===== config.mk =====
export PLATFORM = ihp-sg13g2
export DESIGN_NAME = int_mul_iter
export DESIGN_NICKNAME = d
export VERILOG_FILES = /design/src/rtl/imul_pkg.sv /design/src/rtl/int_mul_iter_dpath.sv /design/src/rtl/int_mul_iter.sv
export SDC_FILE = /design/constraint.sdc
export NUM_CORES = 1
export LEC_CHECK = 0
export ABC_AREA = 1
export BUFFER_PORTS_ARGS = -buffer_cell sg13g2_buf_2
export CELL_PAD_IN_SITES_DETAIL_PLACEMENT = 1
export CELL_PAD_IN_SITES_GLOBAL_PLACEMENT = 1
export CORE_UTILIZATION = 40
export CTS_CLUSTER_SIZE = 7
export DETAILED_ROUTE_END_ITERATION = 8
export GPL_TIMING_DRIVEN = 1
export PLACE_DENSITY = 0.82
export SYNTH_ARGS = -nofsm -noshare
export SYNTH_HDL_FRONTEND = slang
export SYNTH_SLANG_ARGS = --single-unit
export TNS_END_PERCENT = 50

===== constraint.sdc =====
create_clock -name clk -period 1.85 [get_ports clk]
set_input_delay 0.555 -clock clk [delete_from_list [all_inputs] [get_ports clk]]
set_output_delay 0.555 -clock clk [all_outputs]
set_load 0.01 [all_outputs]

===== src/rtl/imul_pkg.sv =====
// Shared definitions for the iterative integer multiplier.
//   imul_req_t   : request payload layout {a, b} at the 32-bit default width
//   imul_state_t : multiplier control states
package imul_pkg;

    typedef struct packed {
        logic [31:0] a;
        logic [31:0] b;
    } imul_req_t;

    typedef enum logic [1:0] {
        IMUL_IDLE,
        IMUL_CALC,
        IMUL_DONE
    } imul_state_t;

endpackage


===== src/rtl/int_mul_iter_dpath.sv =====
// Datapath of the iterative shift-add multiplier.
// Holds the shifting multiplicand (a_r), the shifting multiplier (b_r) and the
// running product (res_r).
//   clk, reset      clock, synchronous active-high reset (clears all registers)
//   load            capture a/b and clear the running product
//   step            perform one iteration (shift a_r left, b_r right)
//   add             accumulate a_r into res_r during this iteration
//   a, b            operands captured on load
//   res             running product, low DW bits
//   b_is_zero_next  high when b_r>>1 is zero, i.e. this is the last useful iteration
//   b_lsb           current multiplier bit
module int_mul_iter_dpath #(
    parameter int unsigned DW = 32
) (
    input  logic          clk,
    input  logic          reset,
    input  logic          load,
    input  logic          step,
    input  logic          add,
    input  logic [DW-1:0] a,
    input  logic [DW-1:0] b,
    output logic [DW-1:0] res,
    output logic          b_is_zero_next,
    output logic          b_lsb
);

    logic [DW-1:0] a_r;
    logic [DW-1:0] b_r;
    logic [DW-1:0] res_r;

    always_ff @(posedge clk) begin
        if (reset) begin
            a_r   <= '0;
            b_r   <= '0;
            res_r <= '0;
        end else if (load) begin
            a_r   <= a;
            b_r   <= b;
            res_r <= '0;
        end else if (step) begin
            // Carry-out dropped: only the low DW bits of the product are kept.
            if (add) begin
                res_r <= res_r + a_r;
            end
            a_r <= a_r << 1;
            b_r <= b_r >> 1;
        end
    end

    assign res            = res_r;
    assign b_lsb          = b_r[0];
    assign b_is_zero_next = (b_r[DW-1:1] == '0);

endmodule


===== src/rtl/int_mul_iter.sv =====
// Iterative shift-add integer multiplier serving the MUL instruction.
// Returns the low DW bits of a*b (valid for signed and unsigned operands);
// latency depends on the position of the highest set bit of b.
//   clk       clock
//   reset     synchronous, active-high reset
//   req_val   request valid
//   req_rdy   request ready (registered; high only when idle)
//   req_msg   {a, b}: a multiplicand in the upper DW bits, b multiplier in the lower
//   resp_val  response valid (registered; high only when the result is held)
//   resp_rdy  response ready
//   resp_msg  (a*b) mod 2^DW
module int_mul_iter
    import imul_pkg::*;
#(
    parameter int unsigned DW = 32
) (
    input  logic            clk,
    input  logic            reset,
    input  logic            req_val,
    output logic            req_rdy,
    input  logic [2*DW-1:0] req_msg,
    output logic            resp_val,
    input  logic            resp_rdy,
    output logic [DW-1:0]   resp_msg
);

    localparam int unsigned CW = $clog2(DW);

    imul_state_t   state;
    logic [CW-1:0] cnt;

    logic          load;
    logic          step;
    logic          add;
    logic          last;
    logic          b_is_zero_next;
    logic          b_lsb;

    assign load = (state == IMUL_IDLE) && req_val;
    assign step = (state == IMUL_CALC);
    assign add  = step && b_lsb;
    // Stop once no set multiplier bits remain, or after DW iterations at most.
    assign last = b_is_zero_next || (cnt == CW'(DW - 1));

    int_mul_iter_dpath #(
        .DW (DW)
    ) u_dpath (
        .clk            (clk),
        .reset          (reset),
        .load           (load),
        .step           (step),
        .add            (add),
        .a              (req_msg[2*DW-1:DW]),
        .b              (req_msg[DW-1:0]),
        .res            (resp_msg),
        .b_is_zero_next (b_is_zero_next),
        .b_lsb          (b_lsb)
    );

    always_ff @(posedge clk) begin
        if (reset) begin
            state    <= IMUL_IDLE;
            cnt      <= '0;
            req_rdy  <= 1'b1;
            resp_val <= 1'b0;
        end else begin
            case (state)
                IMUL_IDLE: begin
                    if (req_val) begin
                        cnt     <= '0;
                        state   <= IMUL_CALC;
                        req_rdy <= 1'b0;
                    end
                end
                IMUL_CALC: begin
                    if (last) begin
                        state    <= IMUL_DONE;
                        resp_val <= 1'b1;
                    end else begin
                        cnt <= cnt + CW'(1);
                    end
                end
                IMUL_DONE: begin
                    if (resp_rdy) begin
                        state    <= IMUL_IDLE;
                        resp_val <= 1'b0;
                        req_rdy  <= 1'b1;
                    end
                end
                default: begin
                    state    <= IMUL_IDLE;
                    cnt      <= '0;
                    req_rdy  <= 1'b1;
                    resp_val <= 1'b0;
                end
            endcase
        end
    end

endmodule

Word level (Yosys, flattened, before mapping)
Cells that the tools add are included.
{ "totals": {"elab_cells": 48, "output_inout_bits": 34, "ff_bits": 105, "input_bits": 68} }
{ "op_classes": {"addsub": 2, "n_eq_ne": 7, "n_mux": 17, "n_reduce_logical": 12, "bitwise_logic": 3} }
{ "ops": {"columns": ["operator", "count"], "rows": [
  ["$mux W32", 4],
  ["$add A32 B32 Y32", 1],
  ["$logic_not A31 Y1", 1],
  ["$pmux W5 S3", 1],
  ["$reduce_and A3 Y1", 4],
  ["$mux W5", 2],
  ["$mux W2", 3],
  ["$ne A2 B2 Y1 const B", 3],
  ["$pmux W1 S3", 2],
  ["$pmux W2 S3", 1],
  ["$add A5 B1 Y5 const B", 1],
  ["$eq A5 B5 Y1 const B", 1],
  ["$mux W1", 4],
  ["$not A1 Y1", 3],
  ["$eq A2 B1 Y1 const B", 1],
  ["$eq A2 B2 Y1 const B", 1],
  ["$logic_and A1 B1 Y1", 2],
  ["$logic_not A2 Y1", 1],
  ["$ne A2 B1 Y1 const B", 1],
  ["$reduce_and A2 Y1", 1],
  ["$reduce_bool A2 Y1", 1],
  ["$reduce_or A2 Y1", 1],
  ["$logic_or A1 B1 Y1", 1]
]} }

Logic depth before layout (Yosys ltp)
Gate-level depths: netlist (run 1).
{ "logic_depth": {"depth_word": 4, "mapped_depth": 36, "depth_no_buf": 36} }

By module
A second synthesis (run 1) with hierarchy kept.
{ "unflattened": {"hier_cells": 757, "hier_area_um2": 11007.7} }
{ "by_module_without_submodules": {"columns": ["mod", "n_inst", "area_per_inst_um2", "cells_each", "seq_area_each_um2"], "rows": [
  ["int_mul_iter_dpath", 1, 10102.4, 694, 4702.9],
  ["int_mul_iter", 1, 905.4, 63, 440.9]
]} }

Worst setup path before layout (run 1)
OpenSTA, ideal clock, no wires.
{ "synth_timing": {"path_type": "register to register", "startpoint": "register u_dpath.res_r[1], in the netlist u_dpath.res[1]", "endpoint": "register u_dpath.res_r[30], in the netlist u_dpath.res[30]", "setup_time_ns": 0.126, "t_arrival_ns": 1.968, "path_slack_ns": -0.244, "period_less_slack_ns": 2.094, "path_stages_with_launch": 33, "path_buffers": 0, "required_time_ns": 1.724, "cell_sequence": "dfrbpq_1 nor2_1 o21ai_1 nand2_2 nand3_1 nand3_1 nand2b_2 nand2_2 nand2_2 nand3_1 nand2_2 nand2_2 nand2_2 nand3_1 nand2_2 nand3_1 nand2_2 nand2_2 nand2_2 nand2_2 nand2_2 nand2_2 nand2_2 nand2_2 nand2_2 nand2_2 nand2_2 nand2_2 nand2_2 nand3_1 nand2_1 xnor2_1 a21oi_1"} }
{ "synth_via": {"elab_chain_cells": 1} }
{ "synth_lines": {"columns": ["element", "line", "source"], "rows": [
  ["from (decl)", "int_mul_iter_dpath.sv:29", "logic [DW-1:0] res_r;"],
  ["from (signal assigned)", "int_mul_iter_dpath.sv:43", "res_r <= res_r + a_r;"],
  ["$add A32 B32 Y32", "int_mul_iter_dpath.sv:43", null]
]} }
Every way passes these cells.
A chain may end at the register's enable or synchronous reset.

Worst setup path in the final report (run 1)
{ "layout_timing": {"startpoint": "register u_dpath.a_r[0]", "endpoint": "register u_dpath.res_r[31], in the netlist u_dpath.res[31]"} }
{ "layout_via": {"elab_chain_cells": 1} }
{ "layout_lines": {"columns": ["element", "line", "source"], "rows": [
  ["from (decl)", "int_mul_iter_dpath.sv:27", "logic [DW-1:0] a_r;"],
  ["from (signal assigned)", "int_mul_iter_dpath.sv:45", "a_r <= a_r << 1;"],
  ["$add A32 B32 Y32", "int_mul_iter_dpath.sv:43", null]
]} }
Every way passes these cells.

==> run_summary.xml, run 1 <==
<?xml version="1.0" encoding="UTF-8"?>
<metrics>
  <group name="timing">
    <metric name="final-hold-violation-count" unit="">0</metric>
    <metric name="timing.final.setup_violations" unit="">20</metric>
    <metric name="worst_hold_slack" unit="ns">0.300</metric>
    <metric name="pins_over_their_fanout_limit" unit="">1</metric>
    <metric name="fin_crit" unit="ns">2.42</metric>
    <metric name="worst_clock_skew" unit="ns">0.00784</metric>
    <metric name="rsz0062_at_grt" unit="">true</metric>
    <metric name="slew-limit-headroom" unit="">0.907</metric>
    <metric name="period_utilisation_layout" unit="">1.31</metric>
    <metric name="post-route-worst-setup-slack" unit="ns">-0.574</metric>
    <metric name="slew_viol_final" unit="">0</metric>
    <metric name="tightestPinTransition" unit="ns">0.234</metric>
    <metric name="clock.fmax" unit="GHz">0.413</metric>
  </group>
  <group name="setup_path">
    <metric name="critical_path_peak_fanout" unit="">2</metric>
    <metric name="timing.critical_path.arrival" unit="ns">2.61</metric>
    <metric name="path_class" unit="">flop to flop</metric>
    <metric name="setup.worst_path.end_class" unit="">flop</metric>
    <metric name="crit_path_start_kind" unit="">flop</metric>
    <metric name="critical-path-top-cell-by-count" unit="">sg13g2_nand2_2</metric>
    <metric name="cp_slowest_cell" unit="">sg13g2_dfrbpq_2</metric>
    <metric name="crit_path_max_incr_delay" unit="ns">0.19</metric>
    <metric name="worst_ep_required_time" unit="ns">2.04</metric>
  </group>
  <group name="pwr">
    <metric name="intPower" unit="mW">4.89</metric>
    <metric name="combinational_share_of_power" unit="">0.117</metric>
    <metric name="irDropWorstVdd" unit="mV">6.51</metric>
    <metric name="power.clock.fraction" unit="">0.340</metric>
    <metric name="power_per_cell_area" unit="nW/um^2">410</metric>
    <metric name="power.share.switching" unit="">0.203</metric>
    <metric name="pwr-share-seq" unit="">0.543</metric>
    <metric name="static-leakage-power" unit="nW">700</metric>
    <metric name="power" unit="mW">6.14</metric>
    <metric name="p_switching" unit="mW">1.25</metric>
  </group>
  <group name="clock_tree">
    <metric name="worst_skew_pair.late_latency" unit="ns">0.31</metric>
    <metric name="clk_root_buffer_cell" unit="">sg13g2_buf_8</metric>
    <metric name="clockBufferDepth" unit="">2</metric>
    <metric name="path_clk_slew" unit="ns">0.03</metric>
    <metric name="cts_tree" unit="">built</metric>
    <metric name="cts_max_level" unit="">4</metric>
    <metric name="cts_hold_repair.buffers" unit="">0</metric>
    <metric name="clock_sinks" unit="">105</metric>
    <metric name="cts_buffer_count" unit="">17</metric>
  </group>
  <group name="floorplan">
    <metric name="io-pin-count" unit="">102</metric>
    <metric name="dieHeight" unit="um">201</metric>
    <metric name="floorplan.core_area" unit="sq um">26900</metric>
    <metric name="core.rowCount" unit="">43</metric>
    <metric name="die_outline_width" unit="um">201</metric>
    <metric name="initial_utilization" unit="">0.410</metric>
    <metric name="floorplan.die_area" unit="sq um">40400</metric>
    <metric name="num_tap_cells" unit="">0</metric>
  </group>
  <group name="route">
    <metric name="drcViolationCount" unit="">0</metric>
    <metric name="drt-pass1-iter-count" unit="">4</metric>
    <metric name="routed_via_density" unit="">5.61</metric>
    <metric name="route.antenna.remaining_nets" unit="">0</metric>
    <metric name="routed_wire_length_per_instance" unit="um">26.2</metric>
    <metric name="drt_iter0_drc" unit="">400</metric>
    <metric name="finalWirelength" unit="um">30300</metric>
    <metric name="route.vias.total" unit="">6502</metric>
  </group>
  <group name="logic_synthesis">
    <metric name="synth_top_area_frac" unit="">0.467</metric>
    <metric name="synth_area_leaders" unit="">sg13g2_dfrbpq_1, sg13g2_nor2_1, sg13g2_a221oi_1, sg13g2_nand2_1, sg13g2_a21oi_1</metric>
    <metric name="syn-cell-area" unit="sq um">11000</metric>
    <metric name="syn_avg_cell_area" unit="sq um">14.4</metric>
    <metric name="post_syn_instances" unit="">764</metric>
    <metric name="netlist-cell-type-count" unit="">27</metric>
    <metric name="flip_flop_and_latch_count_after_synthesis" unit="">105</metric>
    <metric name="ys_warn_count" unit="">1</metric>
    <metric name="post-synth-top-area-cell" unit="">sg13g2_dfrbpq_1</metric>
    <metric name="sequential_element_share_of_the_synthesized_area" unit="">0.467</metric>
    <metric name="ys.flop_type" unit="">sg13g2_dfrbpq_1</metric>
  </group>
  <group name="finish">
    <metric name="final-instance-count-excl-fill" unit="">1158</metric>
    <metric name="area_growth" unit="%">36.1</metric>
    <metric name="antenna_cell_count" unit="">0</metric>
    <metric name="fin_area" unit="sq um">15000</metric>
    <metric name="final_layout_size_suffix_gt1_frac" unit="">0.206</metric>
    <metric name="design.final.nets" unit="">1213</metric>
    <metric name="final_core_util" unit="">0.557</metric>
  </group>
  <group name="placed_design">
    <metric name="post_dp_cell_area" unit="sq um">13400</metric>
    <metric name="numPortBuffers" unit="">101</metric>
    <metric name="gp_congestion" unit="">0.499</metric>
    <metric name="place.detailed.hpwl" unit="um">20400</metric>
    <metric name="placed_cells" unit="">1060</metric>
  </group>
  <group name="grt">
    <metric name="grt_antenna_before_repair" unit="">0</metric>
    <metric name="gr-total-overflow" unit="">0</metric>
    <metric name="vias_in_the_first_global_route" unit="">7145</metric>
    <metric name="gr-usage-all-layers" unit="">0.105</metric>
    <metric name="wire_length_of_the_first_global_routing_pass" unit="um">48600</metric>
    <metric name="grt_max_degree" unit="">17</metric>
  </group>
  <group name="min_path">
    <metric name="hold_path_class" unit="">flop to flop</metric>
  </group>
  <group name="outcome">
    <metric name="status" unit="">finished with violations</metric>
    <metric name="failed_checks" unit="">max-fanout violations, negative setup slack</metric>
  </group>
  <group name="flow_run">
    <metric name="max-cap-violations" unit="">0</metric>
  </group>
</metrics>
state kept, by name, summed over array words and instances (netlist names):
name and count:
u_dpath.a_r 32, u_dpath.b_r 32, u_dpath.res 32, cnt 5, state 2, req_rdy 1, resp_val 1
critical path, delay by kind of cell, from the launching register on:
kind | cells | cell delay, ns
buf+inv | 2 | 0.13
flops | 1 | 0.19
compound gates | 1 | 0.06
simple gates | 33 | 1.94
kinds of logic (layout without fill, tap and decap cells):
kind of cell,Yosys count,after routing,synth area share
AND/OR/NAND/NOR,342,342,0.259
XOR/XNOR,30,30,0.0395
AO/OA/AOI/OAI,171,171,0.167
other,1,105,0.000658
flip-flops,105,105,0.467
buffers and inverters,115,405,0.0668
synthesized netlist by cell type, types with 11 or more instances:
cell type / number
sg13g2_nand3_1: 12
sg13g2_a221oi_1: 48
sg13g2_a21oi_1: 73
sg13g2_a22oi_1: 17
sg13g2_nand2_1: 92
sg13g2_inv_1: 65
sg13g2_nand2b_1: 23
sg13g2_dfrbpq_1: 105
sg13g2_nor2b_1: 25
sg13g2_nor3_1: 11
sg13g2_nand2_2: 45
sg13g2_o21ai_1: 33
sg13g2_buf_1: 39
sg13g2_nor2_1: 114
sg13g2_xor2_1: 20
final timing paths:
kind / start / end / slack, ns / depth (start not counted)
hold reg to reg: cnt[4] / cnt[4] / 0.30 / 2
setup / recovery: u_dpath.a_r[0] / u_dpath.res[31] / -0.57 / 36
hold / removal: cnt[4] / cnt[4] / 0.30 / 2
setup reg to reg: u_dpath.a_r[0] / u_dpath.res[31] / -0.57 / 36
per-layer routing:
| layer | global-route usage | vias to the layer above | routed length (um) |
|---|---|---|---|
| Metal1 | - | 3298 | - |
| Metal2 | 0.281 | 3068 | 17300 |
| Metal3 | 0.144 | 136 | 11900 |
| Metal4 | 0.0104 | 0 | 1220 |
| Metal5 | 0 | - | 0 |
stage by stage:
step / setup slack [ns] / setup TNS (ns)
floorplan: -0.206 / -0.538
global placement: -0.248 / -1.16
detailed placement: -0.356 / -1.95
CTS: -0.346 / -4.22
global route: -0.801 / -9.29
finish: -0.574 / -5.67
cell type report:
type	instances	area [sq um]
clock buffers	25	807
clock inverters	7	38.1
fillers	1979	11900
inverters	75	437
multi-input cells	543	5180
flip-flops and latches	105	5150
tie cells	105	762
repair buffers	298	2630
placed cells by master (no fill, tap or decap), drive strengths merged:
master	count
buf	323
nand2	137
nor2	118
tiehi	105
dfrbpq	105
inv	82
a21oi	73
a221oi	48
o21ai	33
nor2b	27
nand2b	25
xor2	20
a22oi	17
nand3	12
nor3	11
xnor2	10
nor4	7
nand4	3
and3	1
and2	1
power groups by stage:
stage	sequential (mW)	clock [mW]	combinational, mW
floorplan	3.34	0	0.426
global placement	3.36	0	0.660
detailed placement	3.36	0	0.677
CTS	3.34	2.11	0.690
global route	3.35	2.21	0.803
finish	3.34	2.09	0.719
timing repair:
action,CTS,global route
setup endpoints to repair,10,22
pin swaps,2,10
resized for setup,10,44
setup buffers,120,22
No activity file was read; power rests on OpenSTA's default activity.
==> run 2, diff against run 1 <==
- BUFFER_PORTS_ARGS: -buffer_cell sg13g2_buf_2 -> default
- CORE_UTILIZATION: 40 -> 44
- DONT_BUFFER_PORTS: default -> 1
- HOLD_SLACK_MARGIN: default -> 0.05
- PLACE_DENSITY: 0.82 -> 0.83
==> run 2 against run 1 <==
The flow still finishes with violations (max-fanout violations, negative setup slack). Non-clock buffer count decreased by 96. Maximum frequency decreased by 6.3%. First-iteration DRC count increased by 20%. Clock-buffer cell count decreased by 1. Global-route usage increased by 0.87 points. Hold slack improved by 0.0046 ns. Total power decreased by 1.1%. Cell area decreased by 7.2%. Clock skew decreased by 0.0016 ns. Combinational power decreased by 12%. Critical endpoint is now u_dpath.res[5]. Largest cell class unchanged.
==> run_summary.xml, run 2 (same netlist as run 1, synthesis figures left out) <==
<?xml version="1.0" encoding="UTF-8"?>
<metrics>
  <group name="grt">
    <metric name="grt_antenna_before_repair" unit="">0</metric>
    <metric name="vias_in_the_first_global_route" unit="">6731</metric>
    <metric name="wire_length_of_the_first_global_routing_pass" unit="um">47800</metric>
    <metric name="grt_max_degree" unit="">71</metric>
    <metric name="gr-usage-all-layers" unit="">0.114</metric>
    <metric name="gr-total-overflow" unit="">0</metric>
  </group>
  <group name="setup_path">
    <metric name="worst_ep_required_time" unit="ns">2.03</metric>
    <metric name="critical-path-top-cell-by-count" unit="">sg13g2_buf_1</metric>
    <metric name="cp_slowest_cell" unit="">sg13g2_dfrbpq_2</metric>
    <metric name="timing.reg2reg.setup_slack" unit="ns">-0.74</metric>
    <metric name="crit_path_max_incr_delay" unit="ns">0.20</metric>
    <metric name="r2r-end" unit="">u_dpath.res[5]</metric>
    <metric name="path_class" unit="">flop to flop</metric>
    <metric name="r2r.worst_path.cells" unit="">32</metric>
    <metric name="crit_path_start_kind" unit="">flop</metric>
    <metric name="cp_top_family" unit="">buffers and inverters</metric>
    <metric name="r2r_start" unit="">u_dpath.res[1]</metric>
    <metric name="timing.critical_path.arrival" unit="ns">2.77</metric>
    <metric name="critical_path_peak_fanout" unit="">4</metric>
    <metric name="timing.critical_path.buf_inv" unit="">24</metric>
    <metric name="setup.worst_path.end_class" unit="">flop</metric>
  </group>
  <group name="floorplan">
    <metric name="die_outline_width" unit="um">193</metric>
    <metric name="num_tap_cells" unit="">0</metric>
    <metric name="initial_utilization" unit="">0.450</metric>
    <metric name="io-pin-count" unit="">102</metric>
    <metric name="floorplan.core_area" unit="sq um">24500</metric>
    <metric name="floorplan.die_area" unit="sq um">37400</metric>
    <metric name="dieHeight" unit="um">193</metric>
    <metric name="core.rowCount" unit="">41</metric>
  </group>
  <group name="pwr">
    <metric name="power_per_cell_area" unit="nW/um^2">436</metric>
    <metric name="static-leakage-power" unit="nW">605</metric>
    <metric name="power" unit="mW">6.07</metric>
    <metric name="irDropWorstVdd" unit="mV">11.4</metric>
  </group>
  <group name="timing">
    <metric name="worst_hold_slack" unit="ns">0.305</metric>
    <metric name="post-route-worst-setup-slack" unit="ns">-0.737</metric>
    <metric name="period_utilisation_layout" unit="">1.40</metric>
    <metric name="slew_viol_final" unit="">0</metric>
    <metric name="timing.final.setup_violations" unit="">17</metric>
    <metric name="final-hold-violation-count" unit="">0</metric>
    <metric name="rsz0062_at_grt" unit="">true</metric>
    <metric name="fin_crit" unit="ns">2.59</metric>
    <metric name="tightestPinTransition" unit="ns">0.234</metric>
    <metric name="slew-limit-headroom" unit="">0.907</metric>
    <metric name="pins_over_their_fanout_limit" unit="">1</metric>
    <metric name="worst_clock_skew" unit="ns">0.00629</metric>
    <metric name="clock.fmax" unit="GHz">0.387</metric>
  </group>
  <group name="clock_tree">
    <metric name="path_clk_slew" unit="ns">0.03</metric>
    <metric name="worst_skew_pair.late_latency" unit="ns">0.31</metric>
    <metric name="cts_hold_repair.buffers" unit="">0</metric>
    <metric name="cts_max_level" unit="">4</metric>
    <metric name="clock_sinks" unit="">105</metric>
    <metric name="cts_buffer_count" unit="">17</metric>
    <metric name="clk_root_buffer_cell" unit="">sg13g2_buf_8</metric>
    <metric name="clockBufferDepth" unit="">2</metric>
    <metric name="cts_tree" unit="">built</metric>
  </group>
  <group name="outcome">
    <metric name="status" unit="">finished with violations</metric>
    <metric name="failed_checks" unit="">max-fanout violations, negative setup slack</metric>
  </group>
  <group name="route">
    <metric name="finalWirelength" unit="um">30400</metric>
    <metric name="routed_wire_length_per_instance" unit="um">28.6</metric>
    <metric name="route.vias.total" unit="">6312</metric>
    <metric name="drt-pass1-iter-count" unit="">4</metric>
    <metric name="drt_iter0_drc" unit="">481</metric>
    <metric name="routed_via_density" unit="">5.95</metric>
    <metric name="route.antenna.remaining_nets" unit="">0</metric>
    <metric name="drcViolationCount" unit="">0</metric>
  </group>
  <group name="min_path">
    <metric name="hold_depth" unit="">1</metric>
    <metric name="hold_path_class" unit="">primary input to flop</metric>
    <metric name="worst_hold_path.endpoint" unit="">u_dpath.a_r[11]</metric>
    <metric name="worstHoldStart" unit="">reset</metric>
  </group>
  <group name="finish">
    <metric name="design.final.nets" unit="">1117</metric>
    <metric name="final_layout_size_suffix_gt1_frac" unit="">0.114</metric>
    <metric name="antenna_cell_count" unit="">0</metric>
    <metric name="final_cell_mix" unit="">sg13g2_buf_1, sg13g2_nor2_1, sg13g2_tiehi, sg13g2_dfrbpq_1, sg13g2_nand2_1</metric>
    <metric name="layout_commonest_cell" unit="">sg13g2_buf_1</metric>
    <metric name="nFillCells" unit="">1769</metric>
    <metric name="area_growth" unit="%">26.3</metric>
  </group>
  <group name="placed_design">
    <metric name="numPortBuffers" unit="">0</metric>
    <metric name="gp_congestion" unit="">0.515</metric>
    <metric name="place.detailed.hpwl" unit="um">19200</metric>
  </group>
  <group name="flow_run">
    <metric name="max-cap-violations" unit="">0</metric>
  </group>
</metrics>
==> run 2: changes by cell type in the layout (fill, tap and decap cells not counted), sizes merged <==
cell / previous run / this run
buf: 323 / 226
==> run 2: metrics by stage <==
step	setup slack, ns	setup TNS (ns)	std cells	instance area, sq um	utilization
floorplan	-0.206	-0.538	868	11800	-
global placement	-0.258	-1.28	953	12400	0.508
detailed placement	-0.401	-2.36	953	12400	0.508
CTS	-0.385	-4.46	1104	14200	0.579
global route	-0.899	-9.34	1061	13900	0.569
finish	-0.737	-6.42	1061	13900	0.569
==> run 2: layer usage <==
| layer | track usage | wire [um] |
|---|---|---|
| Metal5 | 0 | 0 |
| Metal4 | 0.0128 | 2050 |
| Metal3 | 0.154 | 11600 |
| Metal2 | 0.305 | 16700 |
==> run 2: report_power, final <==
| group | switching, mW | internal (mW) | total, mW |
|---|---|---|---|
| combinational | 0.407 | 0.224 | 0.631 |
| clock | 0.748 | 1.35 | 2.10 |
| sequential | 0.0819 | 3.26 | 3.34 |
==> run 2: worst max path at each step <==
| stage | start | end | slack, ns | depth (start not counted) |
|---|---|---|---|---|
| 6_report | u_dpath.res[1] | u_dpath.res[5] | -0.74 | 32 |
| 5_1_grt | u_dpath.res[1] | u_dpath.res[5] | -0.90 | 32 |
| 4_1_cts | u_dpath.a_r[0] | u_dpath.res[30] | -0.38 | 32 |
| 3_5_place_dp | u_dpath.a_r[1] | u_dpath.res[31] | -0.40 | 36 |
| 3_3_place_gp | u_dpath.a_r[1] | u_dpath.res[30] | -0.26 | 32 |
| 2_1_floorplan | u_dpath.res[1] | u_dpath.res[30] | -0.21 | 32 |
==> run 2: cell type report <==
type                            count  area (sq um)  area share
Sequential cell                   105          5150       0.370
Tie cell                          105           762      0.0547
Clock inverter                      7          38.1     0.00274
Multi-Input combinational cell    543          5190       0.373
Inverter                           75           432      0.0310
Timing Repair Buffer              202          1550       0.111
Clock buffer                       24           800      0.0575
==> run 2: what timing repair did <==
| action | CTS | global route |
|---|---|---|
| hold endpoints to repair | 0 | 0 |
| setup endpoints to repair | 11 | 20 |
| setup buffers | 121 | 15 |
| pin swaps | 6 | 7 |
| gates resized for setup | 9 | 22 |
